<file path="src/rtl/vram_scan_arbiter.sv">
// Arbitrates a synchronous single-port VRAM between display prefetch and a host
// port; prefetched words are unpacked into two RGB332 pixels for the DAC.
module vram_scan_arbiter #(
  parameter int ADDR_W      = 18,
  parameter int FRAME_WORDS = 153600,
  parameter int FIFO_DEPTH  = 4,
  parameter int URGENT_LVL  = 2
) (
  input  logic              clk,
  input  logic              Reset,
  input  logic              pix_en,
  input  logic [9:0]        CounterX,
  input  logic [9:0]        CounterY,
  input  logic              inDisplayArea,
  input  logic              host_req,
  input  logic              host_we,
  input  logic [ADDR_W-1:0] host_addr,
  input  logic [15:0]       host_wdata,
  output logic              host_gnt,
  output logic              host_rvalid,
  output logic [15:0]       host_rdata,
  output logic              vram_en,
  output logic              vram_we,
  output logic [ADDR_W-1:0] vram_addr,
  output logic [15:0]       vram_wdata,
  input  logic [15:0]       vram_rdata,
  output logic [7:0]        pixel,
  output logic              underflow
);

  localparam int DATA_W = 16;
  localparam int PTR_W  = (FIFO_DEPTH > 1) ? $clog2(FIFO_DEPTH) : 1;
  localparam int LVL_W  = $clog2(FIFO_DEPTH + 1);
  localparam int OCC_W  = $clog2(FIFO_DEPTH + 3);
  localparam logic [ADDR_W-1:0] FRAME_END = ADDR_W'(FRAME_WORDS);

  localparam logic [1:0] ST_IDLE = 2'd0;
  localparam logic [1:0] ST_DISP = 2'd1;
  localparam logic [1:0] ST_HOST = 2'd2;

  function automatic logic [PTR_W-1:0] ptr_inc(input logic [PTR_W-1:0] p);
    if (p == PTR_W'(FIFO_DEPTH - 1)) return '0;
    return p + PTR_W'(1);
  endfunction

  logic [1:0]        grant_p0;
  logic [1:0]        owner_p1;
  logic              restart_p0;
  logic              need_p0;
  logic              urgent_p0;
  logic [OCC_W-1:0]  occ_p0;
  logic              disp_vld_p1;
  logic              disp_vld_p2;
  logic              host_vld_p2;
  logic [ADDR_W-1:0] fetch_addr;

  logic [DATA_W-1:0] fifo_mem [FIFO_DEPTH];
  logic [PTR_W-1:0]  wr_ptr;
  logic [PTR_W-1:0]  rd_ptr;
  logic [LVL_W-1:0]  fifo_lvl;
  logic              half;
  logic              push;
  logic              pop;
  logic [DATA_W-1:0] head;

  // Stage p0: arbitration decision. Display reads are suppressed in the
  // restart cycle because fetch_addr is being rewound there.
  always_comb begin
    restart_p0  = pix_en && (CounterY == 10'd480) && (CounterX == 10'd0);
    disp_vld_p1 = (owner_p1 == ST_DISP);
    occ_p0      = OCC_W'(fifo_lvl) + OCC_W'(disp_vld_p1) + OCC_W'(disp_vld_p2);
    need_p0     = (occ_p0 < OCC_W'(FIFO_DEPTH)) && (fetch_addr < FRAME_END) && !restart_p0;
    urgent_p0   = need_p0 && (occ_p0 < OCC_W'(URGENT_LVL));
    grant_p0    = ST_IDLE;
    if (urgent_p0)     grant_p0 = ST_DISP;
    else if (host_req) grant_p0 = ST_HOST;
    else if (need_p0)  grant_p0 = ST_DISP;
  end

  assign host_gnt    = Reset && (grant_p0 == ST_HOST);
  assign host_rvalid = host_vld_p2;
  assign host_rdata  = host_vld_p2 ? vram_rdata : '0;

  assign head = fifo_mem[rd_ptr];
  assign push = disp_vld_p2 && !restart_p0;
  assign pop  = pix_en && inDisplayArea && (fifo_lvl != '0) && half && !restart_p0;

  always_ff @(posedge clk or negedge Reset) begin
    if (!Reset) begin
      owner_p1    <= ST_IDLE;
      vram_en     <= 1'b0;
      vram_we     <= 1'b0;
      vram_addr   <= '0;
      vram_wdata  <= '0;
      disp_vld_p2 <= 1'b0;
      host_vld_p2 <= 1'b0;
      fetch_addr  <= '0;
      wr_ptr      <= '0;
      rd_ptr      <= '0;
      fifo_lvl    <= '0;
      half        <= 1'b0;
      pixel       <= '0;
      underflow   <= 1'b0;
    end else begin
      // Stage p1: registered VRAM command.
      owner_p1   <= grant_p0;
      vram_en    <= (grant_p0 != ST_IDLE);
      vram_we    <= (grant_p0 == ST_HOST) && host_we;
      vram_addr  <= (grant_p0 == ST_HOST) ? host_addr :
                    (grant_p0 == ST_DISP) ? fetch_addr : '0;
      vram_wdata <= (grant_p0 == ST_HOST) ? host_wdata : '0;

      // Stage p2: read data returns; a restart makes display reads in flight stale.
      disp_vld_p2 <= disp_vld_p1 && !restart_p0;
      host_vld_p2 <= (owner_p1 == ST_HOST) && !vram_we;

      if (restart_p0)                fetch_addr <= '0;
      else if (grant_p0 == ST_DISP)  fetch_addr <= fetch_addr + ADDR_W'(1);

      if (restart_p0) begin
        wr_ptr   <= '0;
        rd_ptr   <= '0;
        fifo_lvl <= '0;
      end else begin
        if (push) wr_ptr <= ptr_inc(wr_ptr);
        if (pop)  rd_ptr <= ptr_inc(rd_ptr);
        if (push && !pop)      fifo_lvl <= fifo_lvl + LVL_W'(1);
        else if (pop && !push) fifo_lvl <= fifo_lvl - LVL_W'(1);
      end

      if (pix_en) begin
        if (restart_p0) begin
          pixel     <= '0;
          half      <= 1'b0;
          underflow <= 1'b0;
        end else if (inDisplayArea && (fifo_lvl != '0)) begin
          pixel <= half ? head[15:8] : head[7:0];
          half  <= ~half;
        end else if (inDisplayArea) begin
          pixel     <= '0;
          underflow <= 1'b1;
        end else begin
          pixel <= '0;
        end
      end
    end
  end

  always_ff @(posedge clk) begin
    if (push) fifo_mem[wr_ptr] <= vram_rdata;
  end

endmodule

</file>
<file path="config.mk">
export PLATFORM = asap7
export DESIGN_NAME = vram_scan_arbiter
export DESIGN_NICKNAME = d
export VERILOG_FILES = /design/src/rtl/vram_scan_arbiter.sv
export SDC_FILE = /design/constraint.sdc
export NUM_CORES = 1
export LEC_CHECK = 0
export BUFFER_PORTS_ARGS = -buffer_cell BUFx2_ASAP7_75t_R
export CORE_MARGIN = 1
export CORE_UTILIZATION = 57
export CORNER = BC
export DETAILED_ROUTE_END_ITERATION = 10
export GPL_TIMING_DRIVEN = 0
export PLACE_DENSITY = 0.83
export SYNTH_ARGS = -nofsm -noshare
export SYNTH_HDL_FRONTEND = slang
export SYNTH_SLANG_ARGS = --single-unit
</file>
<file path="constraint.sdc">
# times in ps, capacitances in fF
create_clock -name clk -period 380 [get_ports clk]
set_input_delay 76 -clock clk [delete_from_list [all_inputs] [get_ports clk]]
set_output_delay 76 -clock clk [all_outputs]
set_load 0.5 [all_outputs]
</file>
# Word-level counts from Yosys, hierarchy flattened
# Memory sizes are Yosys's and may differ from the RTL's.
# Index checks and enable logic that the tools add are counted.
# op_classes
add_sub_neg	7
magnitude_cmp	3
muxes	36
eq_ne	8
n_reduce_logical	32
n_bitwise	1
# ops
cell	n
$mux 18	4
$mux 16	2
$mux 8	3
$mux 2	10
$add 18x1->18 const B	1
$lt 18x18->1 const B	1
$logic_and 1x1->1	17
$mux 1	14
$reduce_bool 2->1	6
$eq 10x9->1 const B	1
$logic_not 10->1	1
$mux 3	3
$eq 2x2->1 const B	4
$add 3x1->3	2
$reduce_bool 3->1	2
$add 2x1->2 const B	2
$eq 2x1->1 const B	2
$logic_not 1->1	4
$add 3x1->3 const B	1
$lt 3x2->1 const B	1
$lt 3x3->1 const B	1
$reduce_and 3->1	1
$sub 3x1->3 const B	1
$ne 2x2->1 const B	1
other kinds (2)	2
# word_totals
regBits	75
out_inout_bits	63
mem_count	1
ramBits	64
# memory_table
name	words	width	rd	rd_ports_with_merged_regs	write_ports	line	text
fifo_mem	4	16	1	0	1	57	logic [DATA_W-1:0] fifo_mem [FIFO_DEPTH];

# Logic depth before layout (Yosys ltp)
# Gate-level depths: netlist of the first run.
# logic_depth
depth_word	12
mapped_depth	10
mapped_depth_nobuf	9

# Worst setup path before layout of the first run
# OpenSTA, ideal clock, no wires.
# synth_path
kind	input to register
startpoint	in CounterX[0]
endpoint	reg fifo_lvl[2]
slack_ps	60.0
setup_time_ps	14.6
path_buffers	1
arrival_time_ps	305.3
path_stages	10
cell_sequence	OR4x1 > OR5x1 > OR3x1 > BUFx2 > AND3x1 > FAx1 > AND3x1 > AO21x1 > XNOR2x2 > AND2x2
# synth_via
elab_chain_cells	8
word_cells_on_any_way	12
classes_between	mux (2); reduce/logical (10)
# synth_rtl
item	line	text
from (decl)	12	input logic [9:0] CounterX,
$logic_not 10->1 (*)	69	restart_p0 = pix_en && (CounterY == 10'd480) && (CounterX == 10'd0);
$logic_and 1x1->1 (*)	69	
$logic_not 1->1	85, 86	
$logic_and 1x1->1	86	assign pop = pix_en && inDisplayArea && (fifo_lvl != '0) && half && !restart_p0;
$logic_not 1->1	127	if (push && !pop) fifo_lvl <= fifo_lvl + LVL_W'(1);
$logic_and 1x1->1	127	
$mux 3	127	
$mux 3	120	if (restart_p0) begin
to (signal assigned)	127	
to (signal assigned)	128	else if (pop && !push) fifo_lvl <= fifo_lvl - LVL_W'(1);
to (decl)	60	logic [LVL_W-1:0] fifo_lvl;
# Every way passes the cells marked *; elsewhere a longest branch is shown, timed or not.
# A chain may end at the register's enable or synchronous reset.

# Worst setup path after layout of the first run
# layout_path
startpoint	reg fifo_lvl[1]
endpoint	out host_gnt
# layout_via
elab_chain_cells	10
word_cells_on_any_way	12
classes_between	add/sub (2); order compare (2); eq/ne (1); mux (3); reduce/logical (4)
# layout_rtl
item	line	text
$add 3x1->3 (*) (2 in a row)	71	occ_p0 = OCC_W'(fifo_lvl) + OCC_W'(disp_vld_p1) + OCC_W'(disp_vld_p2);
$lt 3x3->1	72	need_p0 = (occ_p0 < OCC_W'(FIFO_DEPTH)) && (fetch_addr < FRAME_END) && !restart_p0;
$logic_and 1x1->1 (2 in a row)	72	
$mux 1	77	else if (need_p0) grant_p0 = ST_DISP;
$mux 2	76	else if (host_req) grant_p0 = ST_HOST;
$mux 2 (*)	75	if (urgent_p0) grant_p0 = ST_DISP;
$eq 2x2->1 (*)	80	assign host_gnt = Reset && (grant_p0 == ST_HOST);
$logic_and 1x1->1 (*)	80	
to (decl)	19	output logic host_gnt,
# Marks and branches as above.

==> results of run 1 <==
==> through the flow <==
step / hold WS, ps / setup slack [ps] / cell area (µm²) / total power, µW / util
floorplan: 36.9 / 60.0 / 102 / 2160 / -
global placement: 38.1 / 32.3 / 114 / 2390 / 0.676
detailed placement: 38.2 / 32.2 / 114 / 2400 / 0.676
CTS: 21.7 / 0.132 / 121 / 3070 / 0.713
global route: 19.4 / 0.810 / 121 / 3180 / 0.714
finish: 21.6 / 11.2 / 121 / 3080 / 0.714
==> cells by family after synthesis <==
group / Yosys count
flops: 139
other cells: 1
simple gates: 249
xor+xnor: 4
compound gates: 193
fa+ha+maj: 1
buf+inv: 152
==> registers in the layout (all words and copies together), names as in the netlist, 2 cells and up <==
name,flops
fetch_addr,18
fifo_lvl,3
vram_addr,18
vram_wdata,16
fifo_mem,64
pixel,8
wr_ptr,2
rd_ptr,2
owner_p1,2
==> path summary, 6_finish.rpt <==
path / endpoint / cells past startpoint
max: host_gnt / 9
max reg2reg: fifo_lvl[2]$_DFFE_PN0P_ / 10
min: vram_wdata[14]$_DFF_PN0_ / 2
max in group asynchronous: vram_addr[12]$_DFF_PN0_ / 1
min reg2reg: pixel[4]$_DFFE_PN0P_ / 1
min in group asynchronous: vram_addr[7]$_DFF_PN0_ / 1
==> power groups by stage <==
stage	registers, µW	clock network [µW]	logic (µW)
finish	1120	672	1290
global placement	1130	0	1260
CTS	1120	671	1280
global route	1130	690	1350
floorplan	1110	0	1050
detailed placement	1130	0	1270
==> cell type report <==
| type | count | area, µm² | area share |
|---|---|---|---|
| Sequential cell | 139 | 47.1 | 0.389 |
| Multi-Input combinational cell | 447 | 43.0 | 0.356 |
| Clock buffer | 25 | 5.73 | 0.0474 |
| Buffer | 46 | 3.56 | 0.0294 |
| Tie cell | 75 | 3.28 | 0.0271 |
| Inverter | 106 | 4.65 | 0.0385 |
| Tap cell | 96 | 2.80 | 0.0231 |
| Timing Repair Buffer | 141 | 10.3 | 0.0853 |
| Clock inverter | 6 | 0.510 | 0.00422 |
==> metal layers <==
| metal | global-route usage | vias up |
|---|---|---|
| M3 | 0.220 | 527 |
| M4 | 0.0404 | 73 |
| M2 | 0.273 | 3918 |
| M1 | - | 2829 |
| M5 | 0.0260 | 0 |
| M6 | 0 | 0 |
| M7 | 0 | - |
==> cell usage in the layout (no fill, tap or decap), types with 3 or more instances in the layout <==
master | synthesis | layout
AND4x1 | 5 | 5
AND2x2 | 48 | 48
TIEHIx1 | 1 | 75
AND4x2 | 3 | 3
BUFx24 | 0 | 4
OAI21x1 | 18 | 18
OA211x2 | 37 | 37
AO21x1 | 102 | 102
OA21x2 | 19 | 19
NAND2x1 | 28 | 28
INVx3 | 0 | 4
BUFx3 | 4 | 7
DFFHQNx1 | 64 | 64
BUFx2 | 40 | 180
XNOR2x2 | 3 | 3
AOI21x1 | 8 | 8
AND3x1 | 46 | 46
OR5x1 | 4 | 4
OR4x1 | 7 | 7
BUFx10 | 0 | 16
OR3x1 | 25 | 25
OR2x2 | 7 | 7
DFFASRHQNx1 | 75 | 75
NOR2x1 | 73 | 73
INVx1 | 105 | 105
==> cells in the mapped netlist, types with 2 or more instances <==
library cell	instances	share of area
AND4x2	3	0.0036
AOI211x1	2	0.0036
XNOR2x2	3	0.0049
AO21x1	102	0.091
OR3x1	25	0.022
AOI21x1	8	0.0095
AND5x1	2	0.0024
INVx1	105	0.047
AND3x1	46	0.041
OR5x1	4	0.0047
BUFx2	40	0.030
AND4x1	5	0.0052
AOI221x1	2	0.0042
BUFx6f	2	0.0030
DFFHQNx1	64	0.19
OA211x2	37	0.044
OAI21x1	18	0.021
DFFASRHQNx1	75	0.29
OR2x2	7	0.0062
NOR2x1	73	0.065
OA21x2	19	0.020
AND2x2	48	0.043
BUFx3	4	0.0036
OR4x1	7	0.0073
NAND2x1	28	0.025
==> what timing repair did <==
| item | in CTS | in global routing |
|---|---|---|
| setup endpoints to repair | 1 | 1 |
| setup buffers | 1 | 2 |
| pin swaps | 1 | 1 |
| gates cloned | 0 | 0 |
==> reports/results.tsv, run 1 <==
stage	metric	value	unit
outcome	status	finished clean	
die	pin_count	139	
power_and_ir_drop	p_comb_frac	0.419	
cts	cts-buffers-inserted	17	
worst_setup_path	critPathMaxStageDelay	43	ps
grt	grt_max_degree	77	
worst_setup_path	cp.required	304	ps
logic_synthesis	synth_cells	739	
die	floorplan.die_area	229	µm²
timing	period_share	0.971	
cts	cts_resized	0	
grt	grt_pass1_wl	3320	µm
power_and_ir_drop	leakage	0.0660	µW
logic_synthesis	yosysWarnings	1	
power_and_ir_drop	power_switching	1020	µW
timing	skew	4.88	ps
cts	clk_latency	63	ps
place	port_buffers	138	
detailed_routing	via_count	7347	
detailed_routing	wl_m2	778	µm
logic_synthesis	synth-simple-area-share	0.227	
cells_and_area	fin_cells	1081	
worst_setup_path	regToRegSetupSlack	120	ps
detailed_routing	routed-wl-m3	970	µm
worst_setup_path	cp_common_cell	BUFx2	
detailed_routing	drc	0	
worst_setup_path	cp-startpoint	fifo_lvl[1]$_DFFE_PN0P_	
detailed_routing	wl	2100	µm
timing	fmax	2710	MHz
detailed_routing	ant_nets	0	
cells_and_area	nets	1050	
detailed_routing	drtPass1Iterations	4	
cells_and_area	n_antenna_cell	0	
detailed_routing	via_per_inst	6.80	
die	start_util	0.581	
power_and_ir_drop	p_sw_frac	0.331	
place	dp_hpwl	1530	µm
timing	slew_headroom	0.0863	
place	gp_congestion	0.572	
detailed_routing	routed-wl-m4	299	µm
die	die_h	15.1	µm
timing	rsz0062_at_grt	no	
place	placed_cells	1047	
logic_synthesis	ys.flop_type	DFFASRHQNx1	
logic_synthesis	synthXorXnorAreaFrac	0.00652	
worst_setup_path	timing.critical_path.buf_inv	3	
die	dieWidth	15.1	µm
worst_setup_path	critPathMaxFanout	10	
logic_synthesis	ys_seq_area_frac	0.479	
grt	grt_pass1_vias	6626	
logic_synthesis	post_synth_num_cell_types	35	
logic_synthesis	yosys_register_bits	139	
cts	cts_root_buffer	BUFx4	
logic_synthesis	synth_area	98.4	µm²
grt	overflow	0	
logic_synthesis	synth_compound_gate_area_share	0.202	
cts	htreeDepth	4	
cells_and_area	drive_gt1_frac	0.346	
power_and_ir_drop	seq_power_share	0.363	
worst_hold_path	hold_class	input port to flop	
timing	hold_viol	0	
cts	cts.clk_slew.worst_paths	13	ps
power_and_ir_drop	clockPowerShare	0.218	
worst_setup_path	path_cells	BUFx2 > NOR2x1 > OA211x2 > OA222x2 > AOI211x1 > NAND2x1 > BUFx3 > AND3x1 > BUFx2	
worst_setup_path	slowest_stage	DFFASRHQNx1	
cts	holdBufCountCts	0	
detailed_routing	drt_iter0_drc	177	
power_and_ir_drop	internal_power	2060	µW
worst_setup_path	r2r-start	fifo_lvl[1]$_DFFE_PN0P_	
worst_setup_path	crit_type	flop to output pin	
worst_setup_path	end_kind	output pin	
timing	tightest_slew	292	ps
timing	setup_viol	0	
timing	fin_crit	369	ps
logic_synthesis	synthArstFlopShare	0.540	
cells_and_area	area.growth.synth_to_final	23.0	%
cts	numClockSinks	139	
timing	tns	0	ps
cells_and_area	fillers	865	
worst_setup_path	cp.arrival	293	ps
logic_synthesis	synth_comb_area_leader	simple AND/OR/NAND/NOR gates	
worst_setup_path	start_kind	flop	
worst_setup_path	crit_family	compound AO/OA/AOI/OAI gates	
detailed_routing	top_layer	M5	
detailed_routing	wire_per_inst	1.95	µm
power_and_ir_drop	peakVddDrop	6.30	mV
cts	cts_buffer_depth	2	
grt	grt_util_all_layers	0.114	
logic_synthesis	avgSynthCellArea	0.133	µm²
worst_hold_path	min_from	host_wdata[14]	
logic_synthesis	synthAdderAreaFrac	0.00208	
die	core	169	µm²
power_and_ir_drop	power.density	25500	nW/µm²
timing	slew_violations	0	
cts	cts_tree	done	
flow_run	maxCapViolCount	0	
die	num_rows	48	
Power figures use the tool's default switching activity.
==> inputs of run 2 (changes only) <==
- GPL_TIMING_DRIVEN: 0 -> unset
==> reports/results.tsv, run 2 (synthesis results as in run 1) <==
stage	metric	value	unit	change
outcome	status	finished clean		unchanged
cts	cts_tree	done		unchanged
detailed_routing	routed-wl-m3	926	µm	was 970 µm
die	floorplan.die_area	229	µm²	unchanged
cells_and_area	final_common_cell	BUFx2		unchanged
detailed_routing	via_per_inst	6.73		was 6.80
timing	slew_violations	0		unchanged
cells_and_area	top_regs	fifo_mem x64, fetch_addr x18, vram_addr x18		unchanged
place	placed_cells	1008		was 1047
cts	htreeDepth	4		unchanged
worst_hold_path	hold_class	input port to flop		unchanged
detailed_routing	routed-wl-m4	241	µm	was 299 µm
detailed_routing	drtPass1Iterations	4		unchanged
timing	hold_ws	22.8	ps	was 21.6 ps
cts	cts.clk_slew.worst_paths	12	ps	was 13 ps
die	die_h	15.1	µm	unchanged
cells_and_area	n_antenna_cell	0		unchanged
die	pin_count	139		unchanged
cts	post-cts-setup-buffers	0		was 1
power_and_ir_drop	p_comb_frac	0.398		was 0.419
timing	fmax	2880	MHz	was 2710 MHz
power_and_ir_drop	leakage	0.0631	µW	was 0.0660 µW
power_and_ir_drop	seq_power_share	0.385		was 0.363
cells_and_area	top_register	fifo_mem		unchanged
cells_and_area	drive_gt1_frac	0.318		was 0.346
cells_and_area	final_cell_mix	BUFx2 (141), INVx1 (105), AO21x1 (102)		was BUFx2 (180), INVx1 (105), AO21x1 (102)
timing	hold_viol	0		unchanged
worst_setup_path	critPathMaxFanout	12		was 10
grt	grt_util_all_layers	0.105		was 0.114
die	core	169	µm²	unchanged
timing	setup_viol	0		unchanged
power_and_ir_drop	clockPowerShare	0.217		was 0.218
detailed_routing	via_count	6995		was 7347
die	dieWidth	15.1	µm	unchanged
worst_hold_path	worstHoldPathCells	2		unchanged
power_and_ir_drop	p_sw_frac	0.332		was 0.331
worst_setup_path	start_kind	flop		unchanged
cells_and_area	largest_register_ff_count	64		unchanged
timing	setup_ws	32.4	ps	was 11.2 ps
detailed_routing	top_layer	M5		unchanged
cells_and_area	area.growth.synth_to_final	19.6	%	was 23.0%
worst_setup_path	reg2reg_depth	7		was 10
cts	clk_latency	62	ps	was 63 ps
grt	grt_pass1_wl	3100	µm	was 3320 µm
detailed_routing	drc	0		unchanged
worst_setup_path	crit_type	flop to output pin		unchanged
power_and_ir_drop	internal_power	1990	µW	was 2060 µW
detailed_routing	wl_m2	722	µm	was 778 µm
cells_and_area	nets	1008		was 1050
timing	skew	3.73	ps	was 4.88 ps
timing	fin_crit	348	ps	was 369 ps
detailed_routing	ant_nets	0		unchanged
cells_and_area	fin_area	118	µm²	was 121 µm²
place	port_buffers	138		unchanged
worst_setup_path	end_kind	output pin		unchanged
worst_setup_path	cp.required	304	ps	about the same
die	start_util	0.581		unchanged
detailed_routing	wire_per_inst	1.87	µm	was 1.95 µm
power_and_ir_drop	peakVddDrop	6.72	mV	was 6.30 mV
place	place_area	112	µm²	was 114 µm²
place	dp_slack	47.4	ps	was 32.2 ps
die	num_rows	48		unchanged
flow_run	maxCapViolCount	0		unchanged
cts	cts_buffer_depth	2		unchanged
cts	cts_resized	0		unchanged
grt	overflow	0		unchanged
detailed_routing	wl	1940	µm	was 2100 µm
cts	cts-buffers-inserted	17		unchanged
cts	numClockSinks	139		unchanged
timing	tns	0	ps	unchanged
grt	grt_pass1_vias	6569		was 6626
timing	rsz0062_at_grt	no		unchanged
timing	tightest_slew	157	ps	was 292 ps
detailed_routing	drt_iter0_drc	252		was 177
cells_and_area	fin_cells	1040		was 1081
cells_and_area	fillers	902		was 865
cts	cts_root_buffer	BUFx4		unchanged
power_and_ir_drop	power.density	25300	nW/µm²	was 25500 nW/µm²
cts	holdBufCountCts	0		unchanged
worst_setup_path	cp.arrival	272	ps	was 293 ps
power_and_ir_drop	power_switching	987	µW	was 1020 µW
place	gp_congestion	0.559		was 0.572
grt	grt_max_degree	76		was 77
place	dp_hpwl	1340	µm	was 1530 µm
timing	slew_headroom	0.510		was 0.0863
timing	period_share	0.915		was 0.971
==> run 2: final cells by class <==
cell class                 count  area (µm²)  share of cell area
timing repair buffer         145        10.7              0.0913
tie                           75        3.28              0.0279
multi-input combinational    447        43.0               0.366
tap                           96        2.80              0.0238
clock buffer                  26        5.48              0.0466
inverter                     106        4.65              0.0396
clock inverter                 6       0.539             0.00459
sequential                   139        47.1               0.400
==> run 2: critical path: stages, from the launching register on <==
cell and delay [ps]:
DFFASRHQNx1 61, INVx2 29, AND4x1 26, OR4x1 16, AOI211x1 26, NAND2x1 17, AND3x1 19, BUFx2 13
==> run 2: power groups by stage <==
| stage | registers (µW) | logic [µW] | clock network, µW |
|---|---|---|---|
| floorplan | 1110 | 1050 | 0 |
| global placement | 1150 | 1170 | 0 |
| detailed placement | 1160 | 1180 | 0 |
| CTS | 1140 | 1190 | 649 |
| global route | 1160 | 1250 | 667 |
| finish | 1150 | 1180 | 647 |
==> run 2: final timing paths <==
path	start	end	slack, ps
worst min-delay path	host_wdata[11]	vram_wdata[11]$_DFF_PN0_	23
min in group asynchronous	Reset	vram_addr[8]$_DFF_PN0_	25
max in group asynchronous	Reset	vram_addr[11]$_DFF_PN0_	300
worst min register to register	pixel[1]$_DFFE_PN0P_	pixel[1]$_DFFE_PN0P_	39
worst max register to register	fifo_lvl[1]$_DFFE_PN0P_	fetch_addr[10]$_DFFE_PN0P_	90
worst max-delay path	disp_vld_p2$_DFF_PN0_	host_gnt	32
==> run 2: stage by stage <==
| step | util | power, µW |
|---|---|---|
| floorplan | - | 2160 |
| global placement | 0.659 | 2320 |
| detailed placement | 0.659 | 2340 |
| CTS | 0.694 | 2980 |
| global route | 0.694 | 3070 |
| finish | 0.694 | 2980 |
==> run 2: per-layer routing <==
layer | up-vias | GRT usage
M6 | 0 | 0
M2 | 3749 | 0.248
M4 | 65 | 0.0360
M3 | 435 | 0.205
M1 | 2746 | -
M7 | - | 0
M5 | 0 | 0.0245
==> inputs of run 3 (changes only) <==
- ABC_AREA: unset -> 1
- CORE_UTILIZATION: 57 -> 51
- PLACE_DENSITY: 0.83 -> 0.79
- clock period: 380 -> 290 ps (I/O delays scaled with it)
==> reports/results.tsv, run 3 <==
stage	metric	value	unit	change
outcome	status	finished, violations left		was finished clean
worst_setup_path	critPathMaxFanout	4		was 12
cts	htreeDepth	4		unchanged
logic_synthesis	ys_seq_area_frac	0.469		was 0.479
cts	cts-buffers-inserted	17		unchanged
worst_setup_path	r2r-start	fifo_lvl[0]$_DFFE_PN0P_		was fifo_lvl[1]$_DFFE_PN0P_
detailed_routing	drtPass1Iterations	4		unchanged
cells_and_area	final_common_cell	BUFx2		unchanged
cts	numClockSinks	139		unchanged
timing	slew_violations	0		unchanged
power_and_ir_drop	p_sw_frac	0.365		was 0.332
cells_and_area	drive_gt1_frac	0.334		was 0.318
timing	hold_viol	0		unchanged
worst_setup_path	reg2reg_depth	13		was 7
cells_and_area	n_antenna_cell	0		unchanged
detailed_routing	ant_nets	0		unchanged
detailed_routing	wire_per_inst	1.77	µm	was 1.87 µm
logic_synthesis	synthTopCellsByCount	AO21x1 (115), NAND2x1 (94), INVx1 (88)		was INVx1 (105), AO21x1 (102), DFFASRHQNx1 (75)
logic_synthesis	synth_top_area_frac	0.283		was 0.289
die	num_rows	51		was 48
logic_synthesis	ys.flop_type	DFFASRHQNx1		unchanged
detailed_routing	drc	0		unchanged
timing	skew	5.45	ps	was 3.73 ps
timing	tightest_slew	135	ps	was 157 ps
cts	clk_latency	62	ps	about the same
flow_run	maxCapViolCount	0		unchanged
power_and_ir_drop	peakVddDrop	8.81	mV	was 6.72 mV
grt	grt_pass1_wl	3160	µm	was 3100 µm
grt	grt_max_degree	76		unchanged
power_and_ir_drop	seq_power_share	0.350		was 0.385
grt	grt_util_all_layers	0.0931		was 0.105
die	core	193	µm²	was 169 µm²
power_and_ir_drop	clockPowerShare	0.188		was 0.217
cells_and_area	nets	1048		was 1008
worst_setup_path	end_kind	output pin		unchanged
detailed_routing	drt_iter0_drc	186		was 252
timing	fmax	3310	MHz	
worst_setup_path	cp.arrival	244	ps	was 272 ps
grt	grt_pass1_vias	6569		unchanged
cells_and_area	final_cell_mix	BUFx2 (137), AO21x1 (115), NAND2x1 (93)		was BUFx2 (141), INVx1 (105), AO21x1 (102)
worst_setup_path	start_kind	flop		unchanged
worst_hold_path	min_from	host_wdata[0]		was host_wdata[11]
cells_and_area	top_register	fifo_mem		unchanged
cts	cts_tree	done		unchanged
worst_hold_path	worstHoldPathCells	2		unchanged
worst_hold_path	hold_class	input port to flop		unchanged
place	port_buffers	138		unchanged
logic_synthesis	yosysWarnings	1		unchanged
worst_setup_path	crit_type	flop to output pin		unchanged
logic_synthesis	synth_largest_area_cell	DFFASRHQNx1		unchanged
logic_synthesis	yosys_register_bits	139		unchanged
place	dp_slack	18.1	ps	was 47.4 ps
power_and_ir_drop	p_comb_frac	0.462		was 0.398
detailed_routing	via_per_inst	6.45		was 6.73
power_and_ir_drop	internal_power	2530	µW	was 1990 µW
detailed_routing	wl	1920	µm	was 1940 µm
logic_synthesis	post_synth_num_cell_types	31		was 35
logic_synthesis	synth_area	100	µm²	was 98.4 µm²
timing	setup_ws	-11.8	ps	was 32.4 ps
die	die_h	16.0	µm	was 15.1 µm
die	start_util	0.522		was 0.581
cts	holdBufCountCts	0		unchanged
worst_hold_path	hold_end	vram_wdata[0]$_DFF_PN0_		was vram_wdata[11]$_DFF_PN0_
cts	cts.clk_slew.worst_paths	14	ps	was 12 ps
power_and_ir_drop	power.density	32400	nW/µm²	was 25300 nW/µm²
die	pin_count	139		unchanged
worst_setup_path	regToRegSetupSlack	11	ps	was 90 ps
place	dp_hpwl	1400	µm	was 1340 µm
logic_synthesis	synthTopCellsByArea	DFFASRHQNx1 (28%), DFFHQNx1 (19%), AO21x1 (10%)		was DFFASRHQNx1 (29%), DFFHQNx1 (19%), AO21x1 (9.1%)
logic_synthesis	synth.most_common_cell	AO21x1		was INVx1
timing	setup_viol	1		was 0
timing	fin_crit	302	ps	
cts	cts_root_buffer	BUFx4		unchanged
power_and_ir_drop	power_switching	1460	µW	was 987 µW
outcome	violations	setup timing		
worst_setup_path	cp.required	232	ps	was 304 ps
grt	overflow	0		unchanged
die	dieWidth	16.0	µm	was 15.1 µm
cells_and_area	area.growth.synth_to_final	22.6	%	was 19.6%
cells_and_area	final_core_util	0.640		was 0.694
cts	cts_buffer_depth	2		unchanged
place	gp_congestion	0.555		was 0.559
logic_synthesis	synthArstFlopShare	0.540		unchanged
logic_synthesis	synth_cells	740		was 739
power_and_ir_drop	leakage	0.0664	µW	was 0.0631 µW
timing	hold_ws	5.11	ps	was 22.8 ps
timing	slew_headroom	0.578		was 0.510
timing	rsz0062_at_grt	yes		was no
die	floorplan.die_area	257	µm²	was 229 µm²
cells_and_area	largest_register_ff_count	64		unchanged
cells_and_area	top_regs	fifo_mem x64, fetch_addr x18, vram_addr x18		unchanged
worst_setup_path	r2r_end	fifo_lvl[2]$_DFFE_PN0P_		was fetch_addr[10]$_DFFE_PN0P_
timing	period_share	1.04		
detailed_routing	via_count	7007		was 6995
logic_synthesis	avgSynthCellArea	0.136	µm²	was 0.133 µm²
cells_and_area	fillers	988		was 902
## run 3: power by group through the flow
stage / Clock, µW / Combinational, µW / Sequential, µW
final: 751 / 1840 / 1390
after global routing: 778 / 1930 / 1410
after CTS: 754 / 1850 / 1400
after detailed placement: 0 / 1810 / 1420
after global placement: 0 / 1790 / 1420
after floorplan: 0 / 1490 / 1400
## run 3: worst max path at each step
stage / from / endpoint / slack, ps / depth (start not counted)
floorplan: fifo_lvl[1]$_DFFE_PN0P_ / fifo_lvl[2]$_DFFE_PN0P_ / 23 / 12
global placement: CounterX[6] / fifo_lvl[2]$_DFFE_PN0P_ / 22 / 14
detailed placement: CounterX[6] / fifo_lvl[2]$_DFFE_PN0P_ / 18 / 14
CTS: disp_vld_p2$_DFF_PN0_ / host_gnt / -13 / 8
global route: disp_vld_p2$_DFF_PN0_ / host_gnt / -24 / 8
finish: disp_vld_p2$_DFF_PN0_ / host_gnt / -12 / 8
## run 3: cell type report
| class | instances | area (µm²) | share of cell area |
|---|---|---|---|
| Sequential cell | 139 | 47.1 | 0.382 |
| Tie cell | 75 | 3.28 | 0.0266 |
| Inverter | 94 | 4.24 | 0.0344 |
| Tap cell | 102 | 2.97 | 0.0241 |
| Timing Repair Buffer | 171 | 13.5 | 0.110 |
| Multi-Input combinational cell | 473 | 46.2 | 0.375 |
| Clock inverter | 13 | 1.95 | 0.0159 |
| Clock buffer | 19 | 3.92 | 0.0318 |
## run 3: what timing repair did
action,in CTS,in global routing
setup buffers,8,0
endpoints found under the setup margin,1,1
gates cloned,0,0
resized for setup,2,0
endpoints found under the hold margin,0,0
## run 3: critical path: stages, from the launching register on
cell and delay (ps):
DFFASRHQNx1 55, NAND2x1 16, NAND2x1 9, AOI21x1 12
XOR2x2 31, NOR2x2 14, NAND2x2 11, AND3x1 20
BUFx3 14
## run 3: metal layers
layer	GRT usage	up-vias	share of wire	routed length, µm
M1	-	2769	-	-
M2	0.217	3753	0.38	732
M3	0.181	412	0.48	914
M4	0.0318	73	0.11	204
M5	0.0279	0	0.037	72
M6	0	0	0	0
M7	0	-	0	0
## run 3: cells by family after synthesis
group	after synthesis	share of synthesized area
adder cells (fa/ha/maj)	1	0.00203
other	1	0.000435
XOR/XNOR	2	0.00319
AO/OA/AOI/OAI	229	0.223
buffers and inverters	127	0.0718
AND/OR/NAND/NOR	241	0.231
flip-flops	139	0.469
## run 3: per-stage QoR
step | instances | instance area (µm²) | setup TNS (ps) | power [µW]
detailed placement | 1046 | 117 | 0 | 3220
CTS | 1086 | 123 | -13.0 | 4000
finish | 1086 | 123 | -11.8 | 3990
global route | 1086 | 123 | -24.3 | 4120
global placement | 1046 | 117 | 0 | 3210
floorplan | 814 | 104 | 0 | 2900
